--- src/rtl/hazard_sb.sv ---
// rtl/hazard_sb.sv - pipeline hazard/forwarding controller with in-flight destination scoreboard
module hazard_sb #(
    parameter int DEPTH  = 3,
    parameter int REG_W  = 5,
    parameter int FWD_EN = 1,
    parameter int CNT_W  = 32
) (
    input  logic                                   clk,
    input  logic                                   rst,
    input  logic                                   ext_stall,
    input  logic                                   flush,
    input  logic                                   id_valid,
    input  logic [REG_W-1:0]                       id_rs1,
    input  logic                                   id_rs1_en,
    input  logic [REG_W-1:0]                       id_rs2,
    input  logic                                   id_rs2_en,
    input  logic [REG_W-1:0]                       id_rd,
    input  logic                                   id_rd_en,
    input  logic [1:0]                             id_class,
    input  logic                                   id_early,
    input  logic                                   mc_done,
    output logic                                   stall_fe,
    output logic [DEPTH-1:0]                       stall_be,
    output logic                                   issue,
    output logic                                   fw_a,
    output logic [((DEPTH>1)?$clog2(DEPTH):1)-1:0] fw_sel_a,
    output logic                                   fw_b,
    output logic [((DEPTH>1)?$clog2(DEPTH):1)-1:0] fw_sel_b,
    output logic [CNT_W-1:0]                       stall_cnt
);
    localparam int SEL_W = (DEPTH > 1) ? $clog2(DEPTH) : 1;
    localparam logic [1:0] CLS_LOAD = 2'd1;
    localparam logic [1:0] CLS_SYS  = 2'd2;
    localparam logic [1:0] CLS_MC   = 2'd3;

    // Scoreboard: per-slot valid, destination and earliest bypassable slot.
    // The multi-cycle flag only matters while the op sits in slot 0.
    logic [DEPTH-1:0] v_q, v_d;
    logic [REG_W-1:0] rd_q [DEPTH];
    logic [REG_W-1:0] rd_d [DEPTH];
    logic [SEL_W-1:0] av_q [DEPTH];
    logic [SEL_W-1:0] av_d [DEPTH];
    logic             mc0_q, mc0_d;
    logic             fw_a_q, fw_a_d, fw_b_q, fw_b_d;
    logic [SEL_W-1:0] sel_a_q, sel_a_d, sel_b_q, sel_b_d;
    logic [CNT_W-1:0] cnt_q, cnt_d;

    logic             mc_wait, hazard;
    logic [1:0]       src_haz, src_byp;
    logic [SEL_W-1:0] src_sel [2];
    logic [REG_W-1:0] src;
    logic             src_en, found;
    logic [SEL_W-1:0] match_av;
    int               match;

    assign mc_wait = v_q[0] && mc0_q && !mc_done;

    // Youngest matching producer wins; older copies of the same rd are stale.
    always_comb begin
        src_haz    = '0;
        src_byp    = '0;
        src_sel[0] = '0;
        src_sel[1] = '0;
        src        = '0;
        src_en     = 1'b0;
        found      = 1'b0;
        match_av   = '0;
        match      = 0;
        for (int s = 0; s < 2; s++) begin
            src    = (s == 0) ? id_rs1 : id_rs2;
            src_en = ((s == 0) ? id_rs1_en : id_rs2_en) && (src != '0);
            found  = 1'b0;
            match  = 0;
            match_av = '0;
            for (int i = DEPTH - 1; i >= 0; i--) begin
                if (v_q[i] && (rd_q[i] == src)) begin
                    found    = 1'b1;
                    match    = i;
                    match_av = av_q[i];
                end
            end
            if (src_en && found) begin
                if ((FWD_EN != 0) &&
                    (id_early ? ((match == DEPTH - 1) && (int'(match_av) <= match))
                              : (match >= int'(match_av)))) begin
                    src_byp[s] = 1'b1;
                    src_sel[s] = SEL_W'(match);
                end else begin
                    src_haz[s] = 1'b1;
                end
            end
        end
    end

    assign hazard   = |src_haz;
    assign stall_fe = rst | ext_stall | mc_wait | (id_valid & hazard & ~flush);
    assign issue    = id_valid & ~stall_fe & ~flush;
    assign stall_be = {DEPTH{rst | ext_stall}} | {{(DEPTH-1){1'b0}}, mc_wait};

    always_comb begin
        v_d     = v_q;
        rd_d    = rd_q;
        av_d    = av_q;
        mc0_d   = mc0_q;
        fw_a_d  = fw_a_q;
        fw_b_d  = fw_b_q;
        sel_a_d = sel_a_q;
        sel_b_d = sel_b_q;
        cnt_d   = cnt_q;
        if (!ext_stall) begin
            // A held slot 0 leaves a bubble behind it in slot 1.
            for (int i = DEPTH - 1; i >= 1; i--) begin
                v_d[i]  = v_q[i-1] && !((i == 1) && mc_wait);
                rd_d[i] = rd_q[i-1];
                av_d[i] = av_q[i-1];
            end
            if (!mc_wait) begin
                v_d[0]  = issue && id_rd_en && (id_rd != '0);
                rd_d[0] = id_rd;
                av_d[0] = (id_class == CLS_LOAD) ? SEL_W'(1) :
                          (id_class == CLS_SYS)  ? SEL_W'(DEPTH - 1) : '0;
                mc0_d   = (id_class == CLS_MC);
                fw_a_d  = issue && src_byp[0];
                fw_b_d  = issue && src_byp[1];
                sel_a_d = issue ? src_sel[0] : '0;
                sel_b_d = issue ? src_sel[1] : '0;
            end
            if (stall_fe && (cnt_q != '1)) begin
                cnt_d = cnt_q + CNT_W'(1);
            end
        end
    end

    always_ff @(posedge clk) begin
        if (rst) begin
            v_q     <= '0;
            mc0_q   <= 1'b0;
            fw_a_q  <= 1'b0;
            fw_b_q  <= 1'b0;
            sel_a_q <= '0;
            sel_b_q <= '0;
            cnt_q   <= '0;
            for (int i = 0; i < DEPTH; i++) begin
                rd_q[i] <= '0;
                av_q[i] <= '0;
            end
        end else begin
            v_q     <= v_d;
            mc0_q   <= mc0_d;
            fw_a_q  <= fw_a_d;
            fw_b_q  <= fw_b_d;
            sel_a_q <= sel_a_d;
            sel_b_q <= sel_b_d;
            cnt_q   <= cnt_d;
            for (int i = 0; i < DEPTH; i++) begin
                rd_q[i] <= rd_d[i];
                av_q[i] <= av_d[i];
            end
        end
    end

    assign fw_a      = fw_a_q;
    assign fw_b      = fw_b_q;
    assign fw_sel_a  = sel_a_q;
    assign fw_sel_b  = sel_b_q;
    assign stall_cnt = cnt_q;
endmodule

--- config.mk ---
export PLATFORM = asap7
export DESIGN_NAME = hazard_sb
export DESIGN_NICKNAME = d
export VERILOG_FILES = /design/src/rtl/hazard_sb.sv
export SDC_FILE = /design/constraint.sdc
export NUM_CORES = 1
export LEC_CHECK = 0
export ABC_AREA = 1
export BUFFER_PORTS_ARGS = -buffer_cell BUFx2_ASAP7_75t_R
export CAP_MARGIN = 40
export CORE_MARGIN = 1
export CORE_UTILIZATION = 35
export CORNER = TC
export DETAILED_ROUTE_END_ITERATION = 6
export SYNTH_ARGS = -nofsm -noshare
export SYNTH_HDL_FRONTEND = slang
export SYNTH_SLANG_ARGS = --single-unit
--- constraint.sdc ---
# times in ps, capacitances in fF
create_clock -name clk -period 729 [get_ports clk]
set_clock_uncertainty 10 [all_clocks]
set_input_delay 109.35 -clock clk [delete_from_list [all_inputs] [get_ports clk]]
set_output_delay 109.35 -clock clk [all_outputs]
set_load 2 [all_outputs]
==> results of run 1 <==
cell families after synthesis:
group | synth area share (%)
AND/OR/NAND/NOR | 25.0
buffers and inverters | 7.88
XOR/XNOR | 15.8
AO/OA/AOI/OAI | 23.0
flip-flops | 28.4
critical path: stages, from the launching register on:
cell	delay [ps]
DFFHQNx1	81
XNOR2x2	47
NOR2x1	10
AND3x1	37
AND2x2	31
NAND2x1	11
NAND2x1	15
AOI21x1	13
OAI21x1	21
NOR3x1	49
BUFx2	42
metrics by stage:
stage	instance area, um^2	cells
finish	73.0	680
CTS	73.0	680
global route	73.0	680
detailed placement	71.5	665
floorplan	64.8	516
global placement	70.9	663
cell type report:
type                       instances  area [um^2]
fill                             911          110
multi-input combinational        361         41.3
inverter                          66         2.92
sequential                        63         18.4
tap                              100         2.92
clock buffer                      15         1.53
timing repair buffer              75         5.96
registers in the layout, indices dropped and copies added, names as in the netlist:
| signal | flops |
|---|---|
| fw_sel_a | 2 |
| fw_sel_b | 2 |
| mc0_q | 1 |
| fw_b | 1 |
| stall_cnt | 32 |
| v_q | 3 |
| rd_q | 15 |
| av_q | 6 |
| fw_a | 1 |
routing by layer:
| layer | vias up | GRT usage [%] | routed length, um | part of all wire (%) |
|---|---|---|---|---|
| M7 | - | 0 | 0 | 0 |
| M2 | 2386 | 14.0 | 509 | 39 |
| M4 | 40 | 2.51 | 79 | 6.1 |
| M1 | 1782 | - | - | - |
| M6 | 0 | 0 | 0 | 0 |
| M5 | 0 | 1.64 | 30 | 2.3 |
| M3 | 150 | 14.3 | 678 | 52 |
report_power, final:
group	switching, mW	internal (mW)
clock	0.0365	0.0357
sequential	0.00368	0.105
combinational	0.0216	0.0177
total	0.0617	0.158
path summary, 6_finish.rpt:
path / start / to / slack [ps]
min: rd_q[0] / rd_q[0] / 50
min reg2reg: rd_q[0] / rd_q[0] / 50
max: rd_q[5] / issue / 184
max reg2reg: rd_q[5] / stall_cnt[0] / 241
placed cells by master, fill, tap and decap left out, drive strengths merged, types with 4 or more instances in the layout:
| cell type | count |
|---|---|
| AOI21 | 53 |
| OR4 | 5 |
| AND2 | 8 |
| NAND3 | 20 |
| INV | 66 |
| OAI21 | 38 |
| DFFHQN | 63 |
| OA21 | 22 |
| NAND2 | 55 |
| BUF | 90 |
| XNOR2 | 14 |
| XOR2 | 50 |
| OR3 | 4 |
| NOR2 | 44 |
| AO21 | 19 |
| AND3 | 19 |
==> impl_metrics.toml, run 1 <==
[outcome]
status = "finished clean"

[synth]
yosysSeqAreaShare_pct = 28.4
yosys.area.top_type_share_pct = 28.4
yosys_register_bits = 63
syn_inst = 516
yosys.area.top_type = "DFFHQNx1"
avgSynthCellArea_um2 = 0.126
ys_types = 28
synth.most_common_cell = "INVx1"
async_flop_share_pct = 0
yosys-top-cells-area = "DFFHQNx1 (28%), XOR2x2 (12%), AOI21x1 (9.5%)"
synth.yosys.warnings = 1
synth_common_cells = "INVx1 (64), DFFHQNx1 (63), NAND2x1 (54)"
synth_ff_type = "DFFHQNx1"
synth_area_um2 = 64.8
syn_nets = 543

[timing]
final_hold_viol_count = 0
fmax_mhz = 1830
setup_ws_ps = 184
min_period_over_period_pct = 74.8
fin_crit_ps = 545
fin_setup_tns_ps = 0
rsz0062_at_grt = "false"
tightest_slew_ps = 182
hold_ws_ps = 50.4
slew_headroom_pct = 43.2
setup_violations = 0
maxSlewViolCount = 0

[clock_tree]
root_buffer = "BUFx4"
cts_resized = 0
postCtsSetupRepairBufs = 0
cts_max_level = 3
clk_pin_slew_ps = 21
cts_buffers = 9
cts.sinks = 63
cts_buffer_depth = 2
holdBufCountCts = 0
cts_tree = "done"
insertion_delay_ps = 63

[floorplanning]
core-area_um2 = 183
dieWidth_um = 15.6
die_h_um = 15.6
num_rows = 50
pin_count = 70
dieArea_um2 = 244
start_util_pct = 35.4

[placement]
io_buffers = 69
gp_congestion = 0.545
dp_hpwl_um = 991
pre_cts_slack_ps = 179

[global_route]
grt_pass1_wl_mm = 2.11
grt_pass1_vias = 4372
overflow = 0
globalRouteTotalUtil_pct = 6.71
grt_start_max_net_pins = 34

[power]
p_leak_nw = 62.6
power_density_nw_per_um2 = 3010
ir_drop_v = 0.000895
power.total_uw = 220

[job]
maxCapViolations = 0

[cells_and_area]
final_nets = 603
antenna-diode-count = 0
areaGrowthSynthToFinish_pct = 12.7
layout-drive-gt1-share_pct = 33.1
finish.utilization_pct = 39.9

[routing]
dr.pass1.iters = 3
drc = 0
via_count = 4358
avgRoutedWirePerCell_um = 1.91
routed_wl_mm = 1.30
drtIter0Drc = 68
postRouteAntennaNets = 0
avgViaCountPerCell = 6.41

[critical_path]
startpoint_type = "flip-flop"
cp.required_ps = 610
r2r_cells = 13
cp-end-kind = "output pin"
arrival_ps = 426
critPathKind = "reg2out"
worstPathMaxFanout = 8

[worst_hold_path]
whs_path_depth = 1
hp-class = "reg2reg"
Power figures use the tool's default switching activity.
==> inputs of run 2 (changes only) <==
--- a/config.mk
+++ b/config.mk
@@ -5,7 +5,7 @@
 export SDC_FILE = /design/constraint.sdc
 export NUM_CORES = 1
 export LEC_CHECK = 0
-export ABC_AREA = 1
+export ABC_AREA = 0
 export BUFFER_PORTS_ARGS = -buffer_cell BUFx2_ASAP7_75t_R
 export CAP_MARGIN = 40
 export CORE_MARGIN = 1
==> constraint.sdc (replaced) <==
# times in ps, capacitances in fF
create_clock -name clk -period 490 [get_ports clk]
set_clock_uncertainty 10 [all_clocks]
set_input_delay 73.5 -clock clk [delete_from_list [all_inputs] [get_ports clk]]
set_output_delay 73.5 -clock clk [all_outputs]
set_load 2 [all_outputs]
==> run 2 against run 1 <==
  * First-iteration DRC count grew 47%
  * Critical endpoint unchanged
  * Critical path depth shrank 2
  * Wire length shrank 8.2%
  * Global-route usage grew 0.31 points
  * Count of clock-buffer cells in the layout shrank 1
  * Via count shrank 2.8%
  * Combinational power grew 22%
  * Clock power grew 48%
  * Total power grew 44%
  * Core utilization grew 2.0 points
==> impl_metrics.toml, run 2 <==
[synth]
syn_nets = 465
yosys.area.top_type_share_pct = 33.8
synth_area_um2 = 54.3
synth_common_cells = "DFFHQNx1 (63), INVx1 (59), NAND2x1 (37)"
syn_inst = 438
synth.most_common_cell = "DFFHQNx1"
ys_types = 34
synth.yosys.warnings = 1
yosysSeqAreaShare_pct = 33.8
async_flop_share_pct = 0
synth_ff_type = "DFFHQNx1"
yosys-top-cells-area = "DFFHQNx1 (34%), OA211x2 (7.5%), NAND2x1 (6.0%)"
yosys.area.top_type = "DFFHQNx1"
avgSynthCellArea_um2 = 0.124
yosys_register_bits = 63

[critical_path]
r2r_slack_ps = 52
startpoint_type = "flip-flop"
reg2reg_to = "stall_cnt[31]"
worst_path_largest_cell_delay_ps = 71
r2r-start = "rd_q[9]"
crit_top_cell = "AND2x2"
critPathSlowestCell = "DFFHQNx1"
crit_chain = "AND2x2 -> OR5x1 -> OR3x1 -> OA211x2 -> OAI21x1 -> AOI211x1 -> AND2x2 -> BUFx6f"
cp.required_ps = 407
critPathKind = "reg2out"
r2r_cells = 10
worstPathMaxFanout = 4
cp-end-kind = "output pin"
arrival_ps = 394

[global_route]
gr-usage-m3_pct = 13.4
grt-busiest-layer = "M2"
globalRouteTotalUtil_pct = 7.02
grt_start_max_net_pins = 46
grt_pass1_wl_mm = 1.90
use_m2_pct = 16.1
grt_pass1_vias = 3935
overflow = 0
m4_usage_pct = 2.90

[placement]
dp_hpwl_um = 891
io_buffers = 69
pre_cts_slack_ps = 32.8
gp_congestion = 0.586
placed_cells = 581

[floorplanning]
core-area_um2 = 151
dieArea_um2 = 209
die_h_um = 14.5
num_rows = 45
start_util_pct = 36.0
pin_count = 70
dieWidth_um = 14.5

[timing]
setup_violations = 0
tightest_slew_ps = 122
fmax_mhz = 2090
setup_ws_ps = 12.4
rsz0062_at_grt = "true"
fin_setup_tns_ps = 0
min_period_over_period_pct = 97.5
maxSlewViolCount = 0
slew_headroom_pct = 62.0
fin_crit_ps = 478
final_hold_viol_count = 0

[clock_tree]
cts_buffer_depth = 2
cts_buffers = 9
insertion_delay_ps = 62
root_buffer = "BUFx4"
cts_max_level = 3
cts.sinks = 63
clk_pin_slew_ps = 22
cts_tree = "done"

[power]
p_clk_share_pct = 33.9
power.switching_uw = 85.7
intPower_uw = 230
ir_drop_v = 0.00141
share_seq_of_total_power_pct = 50.9
power.total_uw = 316
p_sw_share_pct = 27.1
pwr-share-comb_pct = 15.1
power_density_nw_per_um2 = 4990
p_leak_nw = 56.1

[routing]
postRouteAntennaNets = 0
dr.pass1.iters = 5
avgRoutedWirePerCell_um = 1.98
drtIter0Drc = 100
avgViaCountPerCell = 7.02
routed_wl_mm = 1.19
via_count = 4236
drc = 0

[cells_and_area]
final_common_cell = "BUFx2"
layout-drive-gt1-share_pct = 38.6
areaGrowthSynthToFinish_pct = 16.4
largest_reg_flops = 32
final_cell_mix = "BUFx2 (68), DFFHQNx1 (61), INVx1 (59)"
antenna-diode-count = 0
finalNonFillerCells = 603
final_nets = 535

[job]
maxCapViolations = 0

[worst_hold_path]
whs_path_depth = 2
hp-start = "id_rd[0]"
hp-class = "in2reg"
min_to = "rd_q[10]"

[outcome]
status = "finished clean"
run 2: timing repair:
item,CTS,global route
pin swaps,0,7
setup buffers,2,4
endpoints found under the setup margin,2,2
gates cloned,0,0
hold buffers,0,0
resized for setup,1,5
run 2: critical path, delay by kind of cell, from the launching register on:
family | cells | cell delay [ps]
AOI/OAI and AO/OA | 3 | 88
buffers and inverters | 1 | 19
DFF | 1 | 71
and+or+nand+nor | 4 | 152
run 2: final cells by class:
cell class | count | area (um^2)
Clock buffer | 14 | 1.46
Clock inverter | 2 | 0.146
Sequential cell | 63 | 18.4
Timing Repair Buffer | 85 | 6.58
Fill cell | 783 | 87.7
Inverter | 60 | 2.64
Multi-Input combinational cell | 289 | 31.4
Tap cell | 90 | 2.62
run 2: how the worst max path moves through the flow:
| stage | from | end | slack, ps |
|---|---|---|---|
| 6_report | rd_q[9] | issue | 12 |
| 5_1_grt | rd_q[9] | issue | -4 |
| 4_1_cts | rd_q[13] | issue | 2 |
| 3_5_place_dp | id_rs1[0] | stall_cnt[18] | 33 |
| 3_3_place_gp | id_rs1[2] | stall_cnt[18] | 39 |
| 2_1_floorplan | id_rs1[0] | stall_fe | 53 |
run 2: cells by family after synthesis:
group	count (synthesis)	share of synthesized area, %
AO/OA/AOI/OAI	110	24.1
XOR/XNOR	18	5.31
buffers and inverters	86	8.53
flip-flops	63	33.8
AND/OR/NAND/NOR	161	28.2
run 2: power by group through the flow:
stage                     Clock [mW]  Sequential [mW]  Combinational [mW]
after floorplan                    0            0.166              0.0366
after global placement             0            0.167              0.0462
after detailed placement           0            0.167              0.0464
after CTS                      0.109            0.161              0.0473
after global routing           0.115            0.161              0.0502
final                          0.107            0.161              0.0478
run 2: per-stage QoR:
step | utilization [%] | hold slack [ps] | area [um^2]
after floorplan | - | 40.4 | 54.3
after global placement | 40.4 | 41.9 | 60.9
after detailed placement | 40.4 | 42.3 | 60.9
after CTS | 41.6 | 29.0 | 62.7
after global routing | 41.9 | 26.6 | 63.2
final | 41.9 | 29.8 | 63.2
run 2: routing by layer:
layer / routed length (um) / vias to the layer above
M2: 484 / 2294
M7: 0 / -
M1: - / 1675
M5: 38 / 0
M6: 0 / 0
M4: 110 / 38
M3: 557 / 229
